<file path="src/rtl/fft_frame_collector_if.sv">
// fft_frame_collector_if
//  Bundles the sample stream, frame handshake and overrun status of the
//  FFT frame collector.
//  Ports (signals):
//   sample_in / sample_valid   codec sample and its 1-cycle strobe
//   frame_data / frame_valid   parallel frame to the FFT and its valid flag
//   frame_ready                consumer accepts the frame
//   fill_level                 samples currently held in the fill bank
//   overrun / overrun_count    sticky drop flag and saturating drop count
//   clear_overrun              synchronous clear of the overrun status
//  Modports: master = sample source / frame consumer, slave = collector.
interface fft_frame_collector_if #(
  parameter int N     = 16,
  parameter int W     = 16,
  parameter int CNT_W = 8
);
  localparam int LVL_W = $clog2(N) + 1;

  logic [W-1:0]     sample_in;
  logic             sample_valid;
  logic [N*W-1:0]   frame_data;
  logic             frame_valid;
  logic             frame_ready;
  logic [LVL_W-1:0] fill_level;
  logic             overrun;
  logic [CNT_W-1:0] overrun_count;
  logic             clear_overrun;

  modport master (
    output sample_in, sample_valid, frame_ready, clear_overrun,
    input  frame_data, frame_valid, fill_level, overrun, overrun_count
  );

  modport slave (
    input  sample_in, sample_valid, frame_ready, clear_overrun,
    output frame_data, frame_valid, fill_level, overrun, overrun_count
  );
endinterface

</file>
<file path="src/rtl/fft_frame_collector.sv">
// fft_frame_collector
//  Gathers consecutive signed audio samples into N-sample frames and presents
//  each complete frame as one parallel word feeding the FFT inputs t0..tN-1.
//  Samples land in bit-reversed slot order (BIT_REVERSE=1) for a radix-2 DIT
//  first stage. Two banks ping-pong: one fills while the other is held at the
//  output until the consumer takes it.
//  Ports:
//   clk      system clock, rising edge
//   reset_n  asynchronous active-low reset
//   bus      fft_frame_collector_if.slave (sample stream, frame handshake,
//            fill level, overrun status and clear)
module fft_frame_collector #(
  parameter int N           = 16,
  parameter int W           = 16,
  parameter int BIT_REVERSE = 1,
  parameter int CNT_W       = 8
) (
  input logic                  clk,
  input logic                  reset_n,
  fft_frame_collector_if.slave bus
);
  localparam int LOG2N = $clog2(N);
  localparam int LVL_W = LOG2N + 1;

  typedef enum logic {
    ST_FILL,
    ST_FULL
  } state_t;

  state_t           state, state_next;
  logic [W-1:0]     bank [2][N];
  logic             fill_sel, fill_sel_next;
  logic [LVL_W-1:0] fill_level, fill_level_next;
  logic             frame_valid, frame_valid_next;
  logic             overrun, overrun_next;
  logic [CNT_W-1:0] overrun_count, overrun_count_next;
  logic             out_free;
  logic             write_en;
  logic             frame_done;
  logic             swap;
  logic             drop;
  logic [LOG2N-1:0] wr_idx;

  // Slot for the next sample: the fill count, optionally bit-reversed.
  always_comb begin
    wr_idx = '0;
    for (int b = 0; b < LOG2N; b++) begin
      if (BIT_REVERSE != 0) wr_idx[b] = fill_level[LOG2N-1-b];
      else                  wr_idx[b] = fill_level[b];
    end
  end

  // Fill-side decision. The swap check is evaluated combinationally both on
  // the edge that completes a frame and on every FULL cycle, so a frame can be
  // handed over in the same clock its last sample is written.
  always_comb begin
    out_free           = !frame_valid || bus.frame_ready;
    write_en           = 1'b0;
    frame_done         = 1'b0;
    drop               = 1'b0;
    swap               = 1'b0;
    state_next         = state;
    fill_level_next    = fill_level;
    fill_sel_next      = fill_sel;
    frame_valid_next   = frame_valid;
    overrun_next       = overrun;
    overrun_count_next = overrun_count;

    case (state)
      ST_FILL: begin
        write_en   = bus.sample_valid;
        frame_done = write_en && (fill_level == LVL_W'(N - 1));
        if (frame_done) begin
          if (out_free) swap = 1'b1;
          else          state_next = ST_FULL;
        end
      end
      ST_FULL: begin
        // Samples arriving while full are dropped, including in the swap cycle.
        drop = bus.sample_valid;
        if (out_free) begin
          swap       = 1'b1;
          state_next = ST_FILL;
        end
      end
      default: state_next = ST_FILL;
    endcase

    if (swap) begin
      fill_level_next = '0;
      fill_sel_next   = ~fill_sel;
    end else if (write_en) begin
      fill_level_next = fill_level + LVL_W'(1);
    end

    // A swap keeps frame_valid high even when the old frame is taken, giving
    // back-to-back frames.
    if (swap)                            frame_valid_next = 1'b1;
    else if (frame_valid && bus.frame_ready) frame_valid_next = 1'b0;

    // Clear has priority over a drop in the same cycle.
    if (bus.clear_overrun) begin
      overrun_next       = 1'b0;
      overrun_count_next = '0;
    end else if (drop) begin
      overrun_next = 1'b1;
      if (overrun_count != '1) overrun_count_next = overrun_count + CNT_W'(1);
    end
  end

  // Control state registers.
  always_ff @(posedge clk or negedge reset_n) begin
    if (!reset_n) begin
      state         <= ST_FILL;
      fill_sel      <= 1'b0;
      fill_level    <= '0;
      frame_valid   <= 1'b0;
      overrun       <= 1'b0;
      overrun_count <= '0;
    end else begin
      state         <= state_next;
      fill_sel      <= fill_sel_next;
      fill_level    <= fill_level_next;
      frame_valid   <= frame_valid_next;
      overrun       <= overrun_next;
      overrun_count <= overrun_count_next;
    end
  end

  // Sample banks. The write uses the pre-swap fill_sel, so the Nth sample
  // lands in the bank that becomes the output bank at the same edge.
  always_ff @(posedge clk or negedge reset_n) begin
    if (!reset_n) begin
      for (int b = 0; b < 2; b++) begin
        for (int s = 0; s < N; s++) begin
          bank[b][s] <= '0;
        end
      end
    end else if (write_en) begin
      bank[fill_sel][wr_idx] <= bus.sample_in;
    end
  end

  // The output bank is always the one not being filled.
  always_comb begin
    bus.frame_data = '0;
    for (int j = 0; j < N; j++) begin
      bus.frame_data[j*W +: W] = bank[~fill_sel][j];
    end
  end

  assign bus.frame_valid   = frame_valid;
  assign bus.fill_level    = fill_level;
  assign bus.overrun       = overrun;
  assign bus.overrun_count = overrun_count;
endmodule

</file>
<file path="src/flat_wrapper.sv">
// flat-port wrapper written by rule: the top's interface ports become plain ports
module fft_frame_collector_flat 
#(
  parameter int N           = 16,
  parameter int W           = 16,
  parameter int BIT_REVERSE = 1,
  parameter int CNT_W       = 8
)
  (clk, reset_n, bus_sample_in, bus_sample_valid, bus_frame_ready, bus_clear_overrun, bus_frame_data, bus_frame_valid, bus_fill_level, bus_overrun, bus_overrun_count);
  fft_frame_collector_if #(.N(N), .W(W), .CNT_W(CNT_W)) bus_i ();
  input logic clk;
  input logic reset_n;
  input wire logic [$bits(bus_i.sample_in)-1:0] bus_sample_in;
  input wire logic [$bits(bus_i.sample_valid)-1:0] bus_sample_valid;
  input wire logic [$bits(bus_i.frame_ready)-1:0] bus_frame_ready;
  input wire logic [$bits(bus_i.clear_overrun)-1:0] bus_clear_overrun;
  output wire logic [$bits(bus_i.frame_data)-1:0] bus_frame_data;
  output wire logic [$bits(bus_i.frame_valid)-1:0] bus_frame_valid;
  output wire logic [$bits(bus_i.fill_level)-1:0] bus_fill_level;
  output wire logic [$bits(bus_i.overrun)-1:0] bus_overrun;
  output wire logic [$bits(bus_i.overrun_count)-1:0] bus_overrun_count;
  assign bus_i.sample_in = bus_sample_in;
  assign bus_i.sample_valid = bus_sample_valid;
  assign bus_i.frame_ready = bus_frame_ready;
  assign bus_i.clear_overrun = bus_clear_overrun;
  assign bus_frame_data = bus_i.frame_data;
  assign bus_frame_valid = bus_i.frame_valid;
  assign bus_fill_level = bus_i.fill_level;
  assign bus_overrun = bus_i.overrun;
  assign bus_overrun_count = bus_i.overrun_count;
  fft_frame_collector #(.N(N), .W(W), .BIT_REVERSE(BIT_REVERSE), .CNT_W(CNT_W)) u_core (.clk(clk), .reset_n(reset_n), .bus(bus_i));
endmodule
</file>
<file path="config.mk">
export PLATFORM = asap7
export DESIGN_NAME = fft_frame_collector_flat
export DESIGN_NICKNAME = d
export VERILOG_FILES = /design/src/rtl/fft_frame_collector_if.sv /design/src/rtl/fft_frame_collector.sv /design/src/flat_wrapper.sv
export SDC_FILE = /design/constraint.sdc
export NUM_CORES = 1
export LEC_CHECK = 0
export BUFFER_PORTS_ARGS = -buffer_cell BUFx2_ASAP7_75t_R
export CORE_MARGIN = 0.5
export CORE_UTILIZATION = 43
export CORNER = TC
export DETAILED_ROUTE_END_ITERATION = 12
export PLACE_DENSITY = 0.74
export SETUP_SLACK_MARGIN = 30.0
export SLEW_MARGIN = 20
export SYNTH_ARGS = -nofsm -noshare
export SYNTH_HDL_FRONTEND = slang
export SYNTH_SLANG_ARGS = --single-unit
</file>
<file path="constraint.sdc">
# times in ps, capacitances in fF
create_clock -name clk -period 890 [get_ports clk]
set_input_delay 133.5 -clock clk [delete_from_list [all_inputs] [get_ports clk]]
set_output_delay 133.5 -clock clk [all_outputs]
set_load 2 [all_outputs]
</file>
# == Word level (Yosys, flattened, before mapping) ==
# Index checks and enable logic that the tools add are counted.
# totals
regBits,529
in_bits,21
output_inout_bits,271
wordCells,88
# classes
n_addsub,2
order_cmp,5
n_eq_ne,2
n_mux,25
bitwise,5
n_reduce_logical,11
# op_table
operator,count
256-bit two-way mux,4
512-bit bitwise mux,1
256-bit demux with 1-bit select,1
16-bit demux with 4-bit select,1
8-bit two-way mux,3
16-bit two-way mux,1
1-bit two-way mux,10
5-bit two-way mux,2
8-bit by 1-bit adder with 8-bit output (second input constant),1
8-bit != test (second input constant),1
2-bit nonzero test,4
5-bit by 1-bit adder with 5-bit output (second input constant),1
5-bit by 4-bit == test with 1-bit output (second input constant),1
5-bit >= comparator (second input constant),1
5-bit by 1-bit less-than comparator with 1-bit output (second input constant),1
4-bit inverter with 5-bit output,1
2-bit >= comparator (second input constant),2
1-bit logical AND,4
1-bit inverter with 2-bit output,2
1-bit case mux with 2 select lines,2
2-bit by 1-bit less-than comparator with 1-bit output (second input constant),1
1-bit inverter,2
2-bit AND reduction,1
1-bit zero test,1
1-bit logical OR,1

# == Longest topological paths before layout ==
# Gate-level depths: netlist of the first run.
# logic_depth
ltp_word,8
mapped_depth,7
ltp_nobuf,4

# == Worst setup path before layout of the first run ==
# OpenSTA, ideal clock, no wires.
# synth_timing
path_kind,register -> output
from,reg u_core.fill_sel
to,out bus_frame_data[16]
arrival_time_ps,233.2
t_required_ps,756.5
setup_slack_ps,523.3
stages_incl_launch_ff,6
path_buffers,3
cell_sequence,DFFASRHQNx1 > INVx1 > BUFx2 > BUFx2 > BUFx2 > AOI21x1
# synth_between
elab_chain_len,5
# synth_rtl
item,line_no,source
start: declaration,fft_frame_collector.sv:32,"logic fill_sel, fill_sel_next;"
start signal: assignment,fft_frame_collector.sv:122,fill_sel <= fill_sel_next;
1-bit inverter,fft_frame_collector.sv:148,bus.frame_data[j*W +: W] = bank[~fill_sel][j];
1-bit inverter with 2-bit output,fft_frame_collector.sv:148,
256-bit two-way mux (3 in a row),n/a,
end: declaration,flat_wrapper.sv:17,output wire logic [$bits(bus_i.frame_data)-1:0] bus_frame_data;
# Every way passes these cells. The select of a mux whose other input is x is not followed.

# == Worst setup path in the final report of the first run ==
# layout_timing
from,reg u_core.fill_sel
to,out bus_frame_data[86]
# layout_between
elab_chain_len,5
# layout_rtl
item,line_no
1-bit inverter,fft_frame_collector.sv:148
1-bit inverter with 2-bit output,fft_frame_collector.sv:148
256-bit two-way mux (2 in a row),n/a
256-bit two-way mux (not written as such),fft_frame_collector.sv:148
# Every way passes these cells. The select of a mux whose other input is x is not followed.

==> results of run 1 <==
[report_power, final]
group | switching [mW] | total (mW) | internal (mW)
logic | 0.840 | 1.70 | 0.862
registers | 0.254 | 1.44 | 1.19
clock network | 0.257 | 0.527 | 0.270
[routing by layer]
metal	vias up	share of wire, %
M1	8949	-
M2	14860	37
M3	1743	49
M4	217	12
M5	2	2.1
M6	0	0.033
M7	-	0
[cell usage in the layout, fill, tap and decap left out, types with 4 or more instances in the layout]
cell type	synthesis	layout
DFFASRHQNx1	529	529
TIEHIx1	1	529
OA21x2	422	422
NAND2x1	372	372
BUFx2	202	298
AOI21x1	229	229
AND2x2	204	204
AO21x1	152	152
NOR2x1	124	124
INVx1	82	81
OR3x1	67	67
BUFx3	23	31
BUFx16f	0	27
OR5x1	16	16
OR4x1	13	13
OAI21x1	10	10
BUFx10	0	9
AND3x1	8	8
BUFx8	0	7
BUFx24	0	6
INVx4	0	4
AND5x1	4	4
OR2x2	4	4
[flip-flops by register name, summed over array words and instances (netlist names)]
signal and count:
u_core.fill_sel 1, u_core.bus.fill_level 5, u_core.bus.overrun 1, u_core.bank 512
u_core.bus.overrun_count 8, u_core.state 1, u_core.bus.frame_valid 1
[synthesized netlist by cell type, types with 2 or more instances]
cell type	instances
AND2x2	204
AND3x1	8
AND5x1	4
AO21x1	152
AOI211x1	2
AOI21x1	229
BUFx2	202
BUFx3	23
BUFx6f	4
DFFASRHQNx1	529
INVx1	82
NAND2x1	372
NOR2x1	124
OA211x2	2
OA21x2	422
OAI21x1	10
OR2x2	4
OR3x1	67
OR4x1	13
OR5x1	16
XNOR2x2	3
[layout make-up]
cell class	instances	area, µm²	area share [%]
tap	273	7.961	1.834
tie	529	23.14	5.331
inverter	83	3.689	0.8499
multi-input combinational	1639	158.3	36.48
clock inverter	9	1.166	0.2687
clock buffer	46	11.31	2.607
sequential	529	200.5	46.20
timing repair buffer	335	27.91	6.430
[how the worst min path moves through the flow]
stage,start,to,slack (ps),cells after the start
after detailed placement,u_core.bank[160],u_core.bank[160],56,1
after global placement,u_core.bank[160],u_core.bank[160],55,1
after floorplan,u_core.bank[160],u_core.bank[160],53,1
after CTS,reset_n,u_core.bank[39],34,1
final,reset_n,u_core.bank[39],24,1
after global routing,reset_n,u_core.bank[39],22,1
[metrics by stage]
stage / util, % / worst slack (ps) / instance area [µm²] / total power [mW] / instances
after floorplan: - / 523.3 / 403.0 / 2.735 / 3009
after global placement: 48.02 / 413.1 / 418.9 / 3.126 / 3382
after global routing: 49.75 / 242.9 / 434.0 / 3.794 / 3443
after CTS: 49.45 / 296.6 / 431.4 / 3.660 / 3437
after detailed placement: 48.02 / 414.5 / 418.9 / 3.139 / 3382
final: 49.75 / 235.5 / 434.0 / 3.673 / 3443
[cells by family after synthesis]
logic type                Yosys count
and+or+nand+nor                   816
buffers and inverters             312
DFF                               529
AOI/OAI and AO/OA                 820
xor gates and xnor gates            3
other                               1
==> results.py, run 1 <==
metrics = {
    "status": {
        "outcome": "complete, but fails checks",
        "failed_checks": "slew limit",
    },
    "clock_tree": {
        "htree_levels": 1,
        "max-clock-path-buffers": 3,
        "cts_hold_buf": 0,
        "clock-sinks": 529,
        "cts_setup_buffers": 0,
        "cts_tree": "done",
        "clkTransAtPathRegs_ps": 17,
        "clock_latency_ps": 105,
        "cts_root_buf": "BUFx8",
        "cts_buffers": 30,
        "cts_resized": 0,
    },
    "critical_path": {
        "crit_end": "bus_frame_data[86]",
        "critical_path_cell_count": 6,
        "cp_slowest_cell": "DFFASRHQNx1",
        "critical-path-max-stage-delay_ps": 73,
        "critPathLaunchType": "register",
        "crit_arrival_ps": 521,
        "critPathCaptureType": "output pin",
        "rr_worst_depth": 8,
        "timing.rr.start": "u_core.fill_sel",
        "worstReg2RegEnd": "u_core.bank[326]",
        "crit_family": "buffers and inverters",
        "path_buf_inv": 4,
        "cp-startpoint": "u_core.fill_sel",
        "r2r_slack_ps": 426,
        "cp_cell_sequence": "INVx4 > BUFx10 > BUFx24 > NAND2x1 > OA21x2 > BUFx2",
        "critPathMaxFanout": 68,
        "path_class": "reg2out",
        "crit_required_ps": 757,
    },
    "cells_and_area": {
        "layout-drive-gt1-share_pct": 32.49,
        "area_delta_synth_final_pct": 14.26,
        "num-nets-final": 3168,
        "antenna-diode-count": 0,
        "fill_cells": 4418,
    },
    "yosys": {
        "ys.flop_type": "DFFASRHQNx1",
        "yosysTopAreaCellShare_pct": 52.79,
        "yosysTopAreaCell": "DFFASRHQNx1",
        "synth-xor-area-share_pct": 0.1267,
        "synth_simple_gate_area_share_pct": 19.05,
        "ys_ff_latch": 529,
        "ys_seq_area_share_pct": 52.79,
        "yosysWarningCount": 1,
        "avgSynthCellArea_um2": 0.1531,
        "async_reset_ff_share_pct": 100.0,
        "synth.distinct_cells": 30,
        "yosys-top-cells-area": "DFFASRHQNx1, OA21x2, NAND2x1, AOI21x1, AND2x2",
        "synth_comb_area_leader": "compound AO/OA/AOI/OAI gates",
        "synthAdderAreaFrac_pct": 0,
        "syn_inst": 2481,
        "synthesis.area_um2": 379.9,
        "synth_compound_area_share_pct": 22.51,
    },
    "routing": {
        "m3WireLength_um": 4447,
        "m2_length_um": 3334,
        "first_pass_iters": 4,
        "num_vias": 25770,
        "vias_per_cell": 7.485,
        "dr_wl_m4_um": 1086,
        "drc_errors": 0,
        "wl_per_cell_um": 2.632,
        "wirelength_um": 9061,
        "postRouteAntennaNets": 0,
        "drtIter0Drc": 680,
    },
    "die": {
        "die-area_um2": 943.8,
        "core_area_um2": 872.5,
        "ioPinCount": 292,
        "rows": 109,
        "start_util_pct": 43.54,
        "dieWidth_um": 30.72,
        "die_h_um": 30.72,
    },
    "grt": {
        "top_usage_layer": "M2",
        "grt_max_degree": 222,
        "grtUsagem2_pct": 29.16,
        "grt_pass1_vias": 22080,
        "grtUsagem3_pct": 22.78,
        "grt.total_usage_pct": 11.37,
        "grt_pass1_wl_um": 13380,
        "grt_use_m4_pct": 2.345,
        "grt-ovfl-total": 0,
    },
    "timing": {
        "period_share_pct": 73.54,
        "fin_crit_ps": 654.5,
        "slew_viol_final": 19,
        "hold_viol": 0,
        "fmax_mhz": 1528,
        "relSlewSlack_pct": -3.025,
        "skew_ps": 11.43,
        "rsz0062_at_grt": "no",
        "setup_tns_ps": 0,
        "whs_ps": 23.72,
        "worstMarginPinSlew_ps": 329.7,
        "finalSetupViolations": 0,
    },
    "power_and_ir_drop": {
        "cellPowerDensity_mw_per_mm2": 8462,
        "p_leak_nw": 298.5,
        "ir_drop_mv": 3.031,
    },
    "run": {
        "maxCapViolations": 0,
    },
    "place": {
        "port_buffers": 291,
        "hpwlAfterDp_um": 5498,
        "globalplace.congestion": 0.5530,
    },
    "min_path": {
        "hold_class": "in2async",
    },
}
No activity file was read; power rests on OpenSTA's default activity.
==> inputs of run 2 (changes only) <==
--- a/config.mk
+++ b/config.mk
@@ -5,12 +5,13 @@
 export SDC_FILE = /design/constraint.sdc
 export NUM_CORES = 1
 export LEC_CHECK = 0
+export ABC_AREA = 1
 export BUFFER_PORTS_ARGS = -buffer_cell BUFx2_ASAP7_75t_R
 export CORE_MARGIN = 0.5
 export CORE_UTILIZATION = 43
 export CORNER = TC
 export DETAILED_ROUTE_END_ITERATION = 12
-export PLACE_DENSITY = 0.74
+export PLACE_DENSITY = 0.76
 export SETUP_SLACK_MARGIN = 30.0
 export SLEW_MARGIN = 20
 export SYNTH_ARGS = -nofsm -noshare
==> constraint.sdc (replaced) <==
# times in ps, capacitances in fF
create_clock -name clk -period 570 [get_ports clk]
set_input_delay 85.5 -clock clk [delete_from_list [all_inputs] [get_ports clk]]
set_output_delay 85.5 -clock clk [all_outputs]
set_load 2 [all_outputs]
==> run 2 against run 1 <==
  * The run now ends clean
  * Worst hold slack worse by 8.9 ps
  * Clock-buffer cell count down 7
  * Critical path depth shrank 1
  * Sequential cell count unchanged
  * Sequential power rose by 37%
  * Highest routed layer is now M5
==> results.py, run 2 <==
metrics = {
    "status": {
        "outcome": "complete, no violations",
    },
    "critical_path": {
        "cp_slowest_cell": "DFFASRHQNx1",
        "critPathMaxFanout": 83,
        "path_class": "reg2out",
        "crit_arrival_ps": 451,
        "critPathCaptureType": "output pin",
        "critPathLaunchType": "register",
        "critical-path-max-stage-delay_ps": 83,
        "cp_cell_sequence": "BUFx10 > BUFx24 > NOR2x1 > AO21x1 > BUFx2",
        "crit_required_ps": 485,
    },
    "timing": {
        "worstMarginPinSlew_ps": 260.1,
        "slew_viol_final": 0,
        "fmax_mhz": 1862,
        "finalSetupViolations": 0,
        "period_share_pct": 94.20,
        "fin_crit_ps": 537.0,
        "relSlewSlack_pct": 18.72,
        "skew_ps": 9.173,
        "setup_tns_ps": 0,
        "hold_viol": 0,
        "rsz0062_at_grt": "no",
    },
    "yosys": {
        "async_reset_ff_share_pct": 100.0,
        "yosysTopAreaCell": "DFFASRHQNx1",
        "yosysWarningCount": 1,
        "ys_ff_latch": 529,
        "ys_seq_area_share_pct": 52.53,
        "syn_inst": 2656,
        "synthesis.area_um2": 381.7,
        "avgSynthCellArea_um2": 0.1437,
        "yosys-top-cells-count": "DFFASRHQNx1, NOR2x1, AO21x1, NAND2x1, OA21x2",
        "yosys-top-cells-area": "DFFASRHQNx1, NOR2x1, AO21x1, OA21x2, NAND2x1",
        "ys.flop_type": "DFFASRHQNx1",
        "synth_most_common_cell": "DFFASRHQNx1",
        "synth.distinct_cells": 22,
        "yosysTopAreaCellShare_pct": 52.53,
    },
    "clock_tree": {
        "clkTransAtPathRegs_ps": 18,
        "clock_latency_ps": 102,
        "cts_buffers": 29,
        "cts_tree": "done",
        "htree_levels": 1,
        "cts_resized": 0,
        "cts_root_buf": "BUFx8",
        "max-clock-path-buffers": 3,
        "clock-sinks": 529,
    },
    "grt": {
        "grtUsagem3_pct": 22.96,
        "grt_pass1_vias": 22410,
        "grt_pass1_wl_um": 13560,
        "top_usage_layer": "M2",
        "grt.total_usage_pct": 11.46,
        "grt-ovfl-total": 0,
        "grt_max_degree": 131,
        "grtUsagem2_pct": 29.40,
        "grt_use_m4_pct": 2.571,
    },
    "cells_and_area": {
        "layout-drive-gt1-share_pct": 22.79,
        "largest_reg_flops": 512,
        "mostFrequentLayoutCells": "DFFASRHQNx1, TIEHIx1, NOR2x1, AO21x1, NAND2x1",
        "antenna-diode-count": 0,
        "num-nets-final": 3374,
        "area_delta_synth_final_pct": 13.91,
        "seq_area_um2": 200.5,
        "utilization_pct": 49.21,
        "top_register": "u_core.bank",
        "fill_cells": 4460,
        "multi_input_area_um2": 152.5,
        "reg_top3": "u_core.bank: 512 flops, u_core.bus.overrun_count: 8 flops, u_core.bus.fill_level: 5 flops",
    },
    "die": {
        "die_h_um": 30.80,
        "rows": 110,
        "start_util_pct": 43.20,
        "core_area_um2": 883.7,
        "ioPinCount": 292,
        "die-area_um2": 948.3,
        "dieWidth_um": 30.80,
    },
    "place": {
        "port_buffers": 291,
        "globalplace.congestion": 0.5492,
        "hpwlAfterDp_um": 5959,
    },
    "routing": {
        "wl_per_cell_um": 2.545,
        "first_pass_iters": 4,
        "drc_errors": 0,
        "wirelength_um": 9291,
        "drtIter0Drc": 805,
        "vias_per_cell": 7.185,
        "num_vias": 26230,
        "postRouteAntennaNets": 0,
    },
    "power_and_ir_drop": {
        "clkPwrFrac_pct": 15.0,
        "power_switching_mw": 1.966,
        "ir_drop_mv": 4.010,
        "p_leak_nw": 290.5,
        "switching_share_pct": 37.30,
        "power.internal_mw": 3.305,
        "power.share.combinational_pct": 47.3,
        "p_seq_share_pct": 37.6,
        "cellPowerDensity_mw_per_mm2": 12120,
    },
    "min_path": {
        "hold_class": "in2async",
    },
    "run": {
        "maxCapViolations": 0,
    },
}
## run 2: cell type report
| cell class | instances | area share, % |
|---|---|---|
| multi-input combinational | 1656 | 35.07 |
| clock inverter | 13 | 0.2884 |
| sequential | 529 | 46.12 |
| tap | 276 | 1.851 |
| tie | 529 | 5.321 |
| clock buffer | 39 | 2.391 |
| timing repair buffer | 343 | 6.277 |
| inverter | 265 | 2.682 |
## run 2: final timing paths
check / start / slack, ps / end / cells after the start
worst max-delay path: u_core.fill_sel / 33 / bus_frame_data[188] / 5
worst min-delay path: reset_n / 15 / u_core.bank[397] / 2
worst max register to register: u_core.fill_sel / 171 / u_core.bank[437] / 6
worst min register to register: u_core.bus.overrun_count[7] / 59 / u_core.bus.overrun_count[7] / 1
max in group asynchronous: reset_n / 369 / u_core.bank[219] / 4
min in group clk: bus_clear_overrun / 18 / u_core.bus.overrun_count[3] / 3
## run 2: timing repair
| action | in CTS | in global routing |
|---|---|---|
| setup buffers | 0 | 4 |
| hold buffers | 2 | 0 |
| hold endpoints to repair | 18 | 0 |
| endpoints found under the setup margin | 0 | 65 |
## run 2: cells by family (layout without fill, tap and decap cells)
logic type,count (synthesis),after routing,share of synthesized area (%)
buffers and inverters,470,660,7.505
flip-flops,529,529,52.53
AO/OA/AOI/OAI,788,788,19.52
XOR/XNOR,5,5,0.2101
other,1,529,0.01146
AND/OR/NAND/NOR,863,863,20.22
## run 2: power groups by stage
stage               logic [mW]  registers, mW  clock network, mW
global route              2.61           2.01              0.824
global placement          2.46           2.01                  0
finish                    2.49           1.98              0.792
CTS                       2.48           1.99              0.793
detailed placement        2.47           2.01                  0
floorplan                 1.88           1.97                  0
## run 2: layer usage
metal | vias up | routed length [µm]
M1 | 9180 | -
M2 | 14880 | 3356
M3 | 1944 | 4524
M4 | 226 | 1258
M5 | 0 | 152
M6 | 0 | 0
M7 | - | 0
## run 2: critical path, delay by kind of cell (launching register included)
family / cells / cell delay [ps]
AO/OA/AOI/OAI: 1 / 31
buffers and inverters: 3 / 121
flip-flops: 1 / 83
AND/OR/NAND/NOR: 1 / 33
## run 2: metrics by stage
stage                     hold WS, ps  power (mW)  setup WS [ps]  instances  instance area (µm²)
after global placement          58.65       4.462          160.4       3588                421.5
after global routing            12.77       5.436          39.51       3650                434.8
after floorplan                 56.37       3.855          282.4       3184                404.8
after detailed placement        59.20       4.483          155.3       3588                421.5
final                           14.84       5.271          33.05       3650                434.8
after CTS                       11.79       5.264          40.47       3642                433.3
==> inputs of run 3 (changes only) <==
--- a/config.mk
+++ b/config.mk
@@ -7,11 +7,11 @@
 export LEC_CHECK = 0
 export ABC_AREA = 1
 export BUFFER_PORTS_ARGS = -buffer_cell BUFx2_ASAP7_75t_R
-export CORE_MARGIN = 0.5
-export CORE_UTILIZATION = 43
+export CORE_MARGIN = 2
+export CORE_UTILIZATION = 54
 export CORNER = TC
 export DETAILED_ROUTE_END_ITERATION = 12
-export PLACE_DENSITY = 0.76
+export PLACE_DENSITY = 0.89
 export SETUP_SLACK_MARGIN = 30.0
 export SLEW_MARGIN = 20
 export SYNTH_ARGS = -nofsm -noshare
==> run 3 against run 2 <==
  * Clock skew up 1.4 ps
  * Clock power about the same
  * Setup slack better by 52 ps
  * Critical endpoint is now bus_frame_data[254]
  * Largest cell class unchanged
  * Largest power group unchanged
  * Highest routed layer is now M6
==> results.py, run 3 (synthesized netlist as in run 2, its figures left out) <==
metrics = {
    "status": {
        "outcome": "complete, no violations",
    },
    "power_and_ir_drop": {
        "p_seq_share_pct": 37.5,
        "switching_share_pct": 37.57,
        "ir_drop_mv": 5.082,
        "cellPowerDensity_mw_per_mm2": 12220,
        "power_switching_mw": 1.989,
        "clkPwrFrac_pct": 15.0,
        "p_leak_nw": 289.2,
        "power.internal_mw": 3.304,
        "power.share.combinational_pct": 47.5,
    },
    "routing": {
        "drtIter0Drc": 852,
        "num_vias": 26390,
        "drc_errors": 0,
        "postRouteAntennaNets": 0,
        "wirelength_um": 9491,
        "vias_per_cell": 7.306,
        "first_pass_iters": 4,
        "wl_per_cell_um": 2.628,
    },
    "grt": {
        "grt_max_degree": 105,
        "grt_pass1_wl_um": 13990,
        "grt_pass1_vias": 23210,
        "grt.total_usage_pct": 11.83,
        "grt-ovfl-total": 0,
    },
    "critical_path": {
        "cp_slowest_cell": "DFFASRHQNx1",
        "crit_required_ps": 485,
        "crit_family": "buffers and inverters",
        "rr_worst_depth": 6,
        "critPathLaunchType": "register",
        "timing.rr.start": "u_core.fill_sel",
        "critPathCaptureType": "output pin",
        "crit_path_frequent_cell": "BUFx6f",
        "crit_arrival_ps": 400,
        "path_class": "reg2out",
        "r2r_slack_ps": 185,
        "critical-path-max-stage-delay_ps": 56,
        "worstReg2RegEnd": "u_core.bank[88]",
        "cp_cell_sequence": "BUFx3 > BUFx6f > BUFx6f > NOR2x1 > AO21x1 > BUFx2",
        "critPathMaxFanout": 71,
        "path_buf_inv": 4,
    },
    "cells_and_area": {
        "top_register": "u_core.bank",
        "fin_cells": 3612,
        "layout-drive-gt1-share_pct": 22.68,
        "num-nets-final": 3369,
        "reg_top3": "u_core.bank: 512 flops, u_core.bus.overrun_count: 8 flops, u_core.bus.fill_level: 5 flops",
        "area_delta_synth_final_pct": 13.43,
        "mostFrequentLayoutCells": "DFFASRHQNx1, TIEHIx1, NOR2x1, AO21x1, NAND2x1",
        "antenna-diode-count": 0,
        "largest_reg_flops": 512,
        "fill_cells": 3448,
    },
    "clock_tree": {
        "cts_buffers": 28,
        "max-clock-path-buffers": 3,
        "clkTransAtPathRegs_ps": 18,
        "htree_levels": 1,
        "cts_root_buf": "BUFx8",
        "cts_resized": 0,
        "cts_tree": "done",
        "clock-sinks": 529,
        "clock_latency_ps": 101,
    },
    "timing": {
        "hold_viol": 0,
        "relSlewSlack_pct": 24.24,
        "rsz0062_at_grt": "no",
        "setup_tns_ps": 0,
        "worstMarginPinSlew_ps": 242.4,
        "skew_ps": 10.57,
        "period_share_pct": 85.11,
        "finalSetupViolations": 0,
        "fmax_mhz": 2061,
        "fin_crit_ps": 485.1,
        "slew_viol_final": 0,
    },
    "die": {
        "ioPinCount": 292,
        "rows": 97,
        "die-area_um2": 935.6,
        "core_area_um2": 694.4,
        "die_h_um": 30.59,
        "start_util_pct": 54.97,
        "dieWidth_um": 30.59,
    },
    "run": {
        "maxCapViolations": 0,
    },
    "place": {
        "dp.cells": 3553,
        "port_buffers": 291,
        "hpwlAfterDp_um": 6246,
        "globalplace.congestion": 0.5658,
    },
    "min_path": {
        "hold_class": "in2async",
    },
}
-- run 3: changes by cell type in the layout (fill, tap and decap cells not counted) --
cell    delta
INVx5      -2
INVx3      +3
INVx11     -1
BUFx2      -3
BUFx24     -2
BUFx6f     +7
BUFx8      +1
BUFx10     -1
BUFx3      -7
-- run 3: area by class of cell --
| class | instances | area, µm² | share of cell area [%] |
|---|---|---|---|
| inverter | 265 | 11.66 | 2.694 |
| timing repair buffer | 339 | 26.42 | 6.102 |
| clock inverter | 13 | 1.079 | 0.2492 |
| clock buffer | 38 | 10.56 | 2.438 |
| sequential | 529 | 200.5 | 46.31 |
| tap | 243 | 7.086 | 1.637 |
| tie | 529 | 23.14 | 5.344 |
| multi-input combinational | 1656 | 152.5 | 35.22 |
-- run 3: through the flow --
step           utilization, %  setup WS (ps)  hold WS (ps)  total power [mW]  area [µm²]
2_1_floorplan               -          282.4         56.37             3.855       404.8
3_3_place_gp            60.56          160.1         58.83             4.488       420.6
3_5_place_dp            60.56          151.5         59.36             4.520       420.6
4_1_cts                 62.26          47.14         14.16             5.298       432.3
5_1_grt                 62.35          73.88         11.55             5.463       433.0
6_report                62.35          84.88         14.04             5.293       433.0
-- run 3: power groups by stage --
stage                     clock network (mW)  registers (mW)  logic (mW)
after detailed placement                   0            2.01        2.51
final                                  0.792            1.99        2.51
after global routing                   0.818            2.01        2.64
after floorplan                            0            1.97        1.88
after CTS                              0.788            1.99        2.52
after global placement                     0            2.01        2.48
-- run 3: how the worst max path moves through the flow --
stage               startpoint                   to  slack (ps)  depth (start not counted)
2_1_floorplan  u_core.fill_sel    bus_frame_data[0]         282                          5
3_3_place_gp   u_core.fill_sel      u_core.bank[22]         160                          4
3_5_place_dp   u_core.fill_sel     u_core.bank[179]         151                          4
4_1_cts        u_core.fill_sel  bus_frame_data[165]          47                          5
5_1_grt        u_core.fill_sel  bus_frame_data[254]          74                          6
6_report       u_core.fill_sel  bus_frame_data[254]          85                          6
-- run 3: timing repair --
item | in CTS | in global routing
hold buffers | 2 | 0
setup buffers | 0 | 4
endpoints found under the hold margin | 16 | 0
setup endpoints to repair | 0 | 30
-- run 3: per-layer routing --
metal  wire, µm  vias up  track usage, %
M1            -     9170               -
M2         2927    14650           28.69
M3         4679     2331           24.17
M4         1674      234           3.652
M5          199        5           1.513
M6           10        0               0
M7            0        -               0
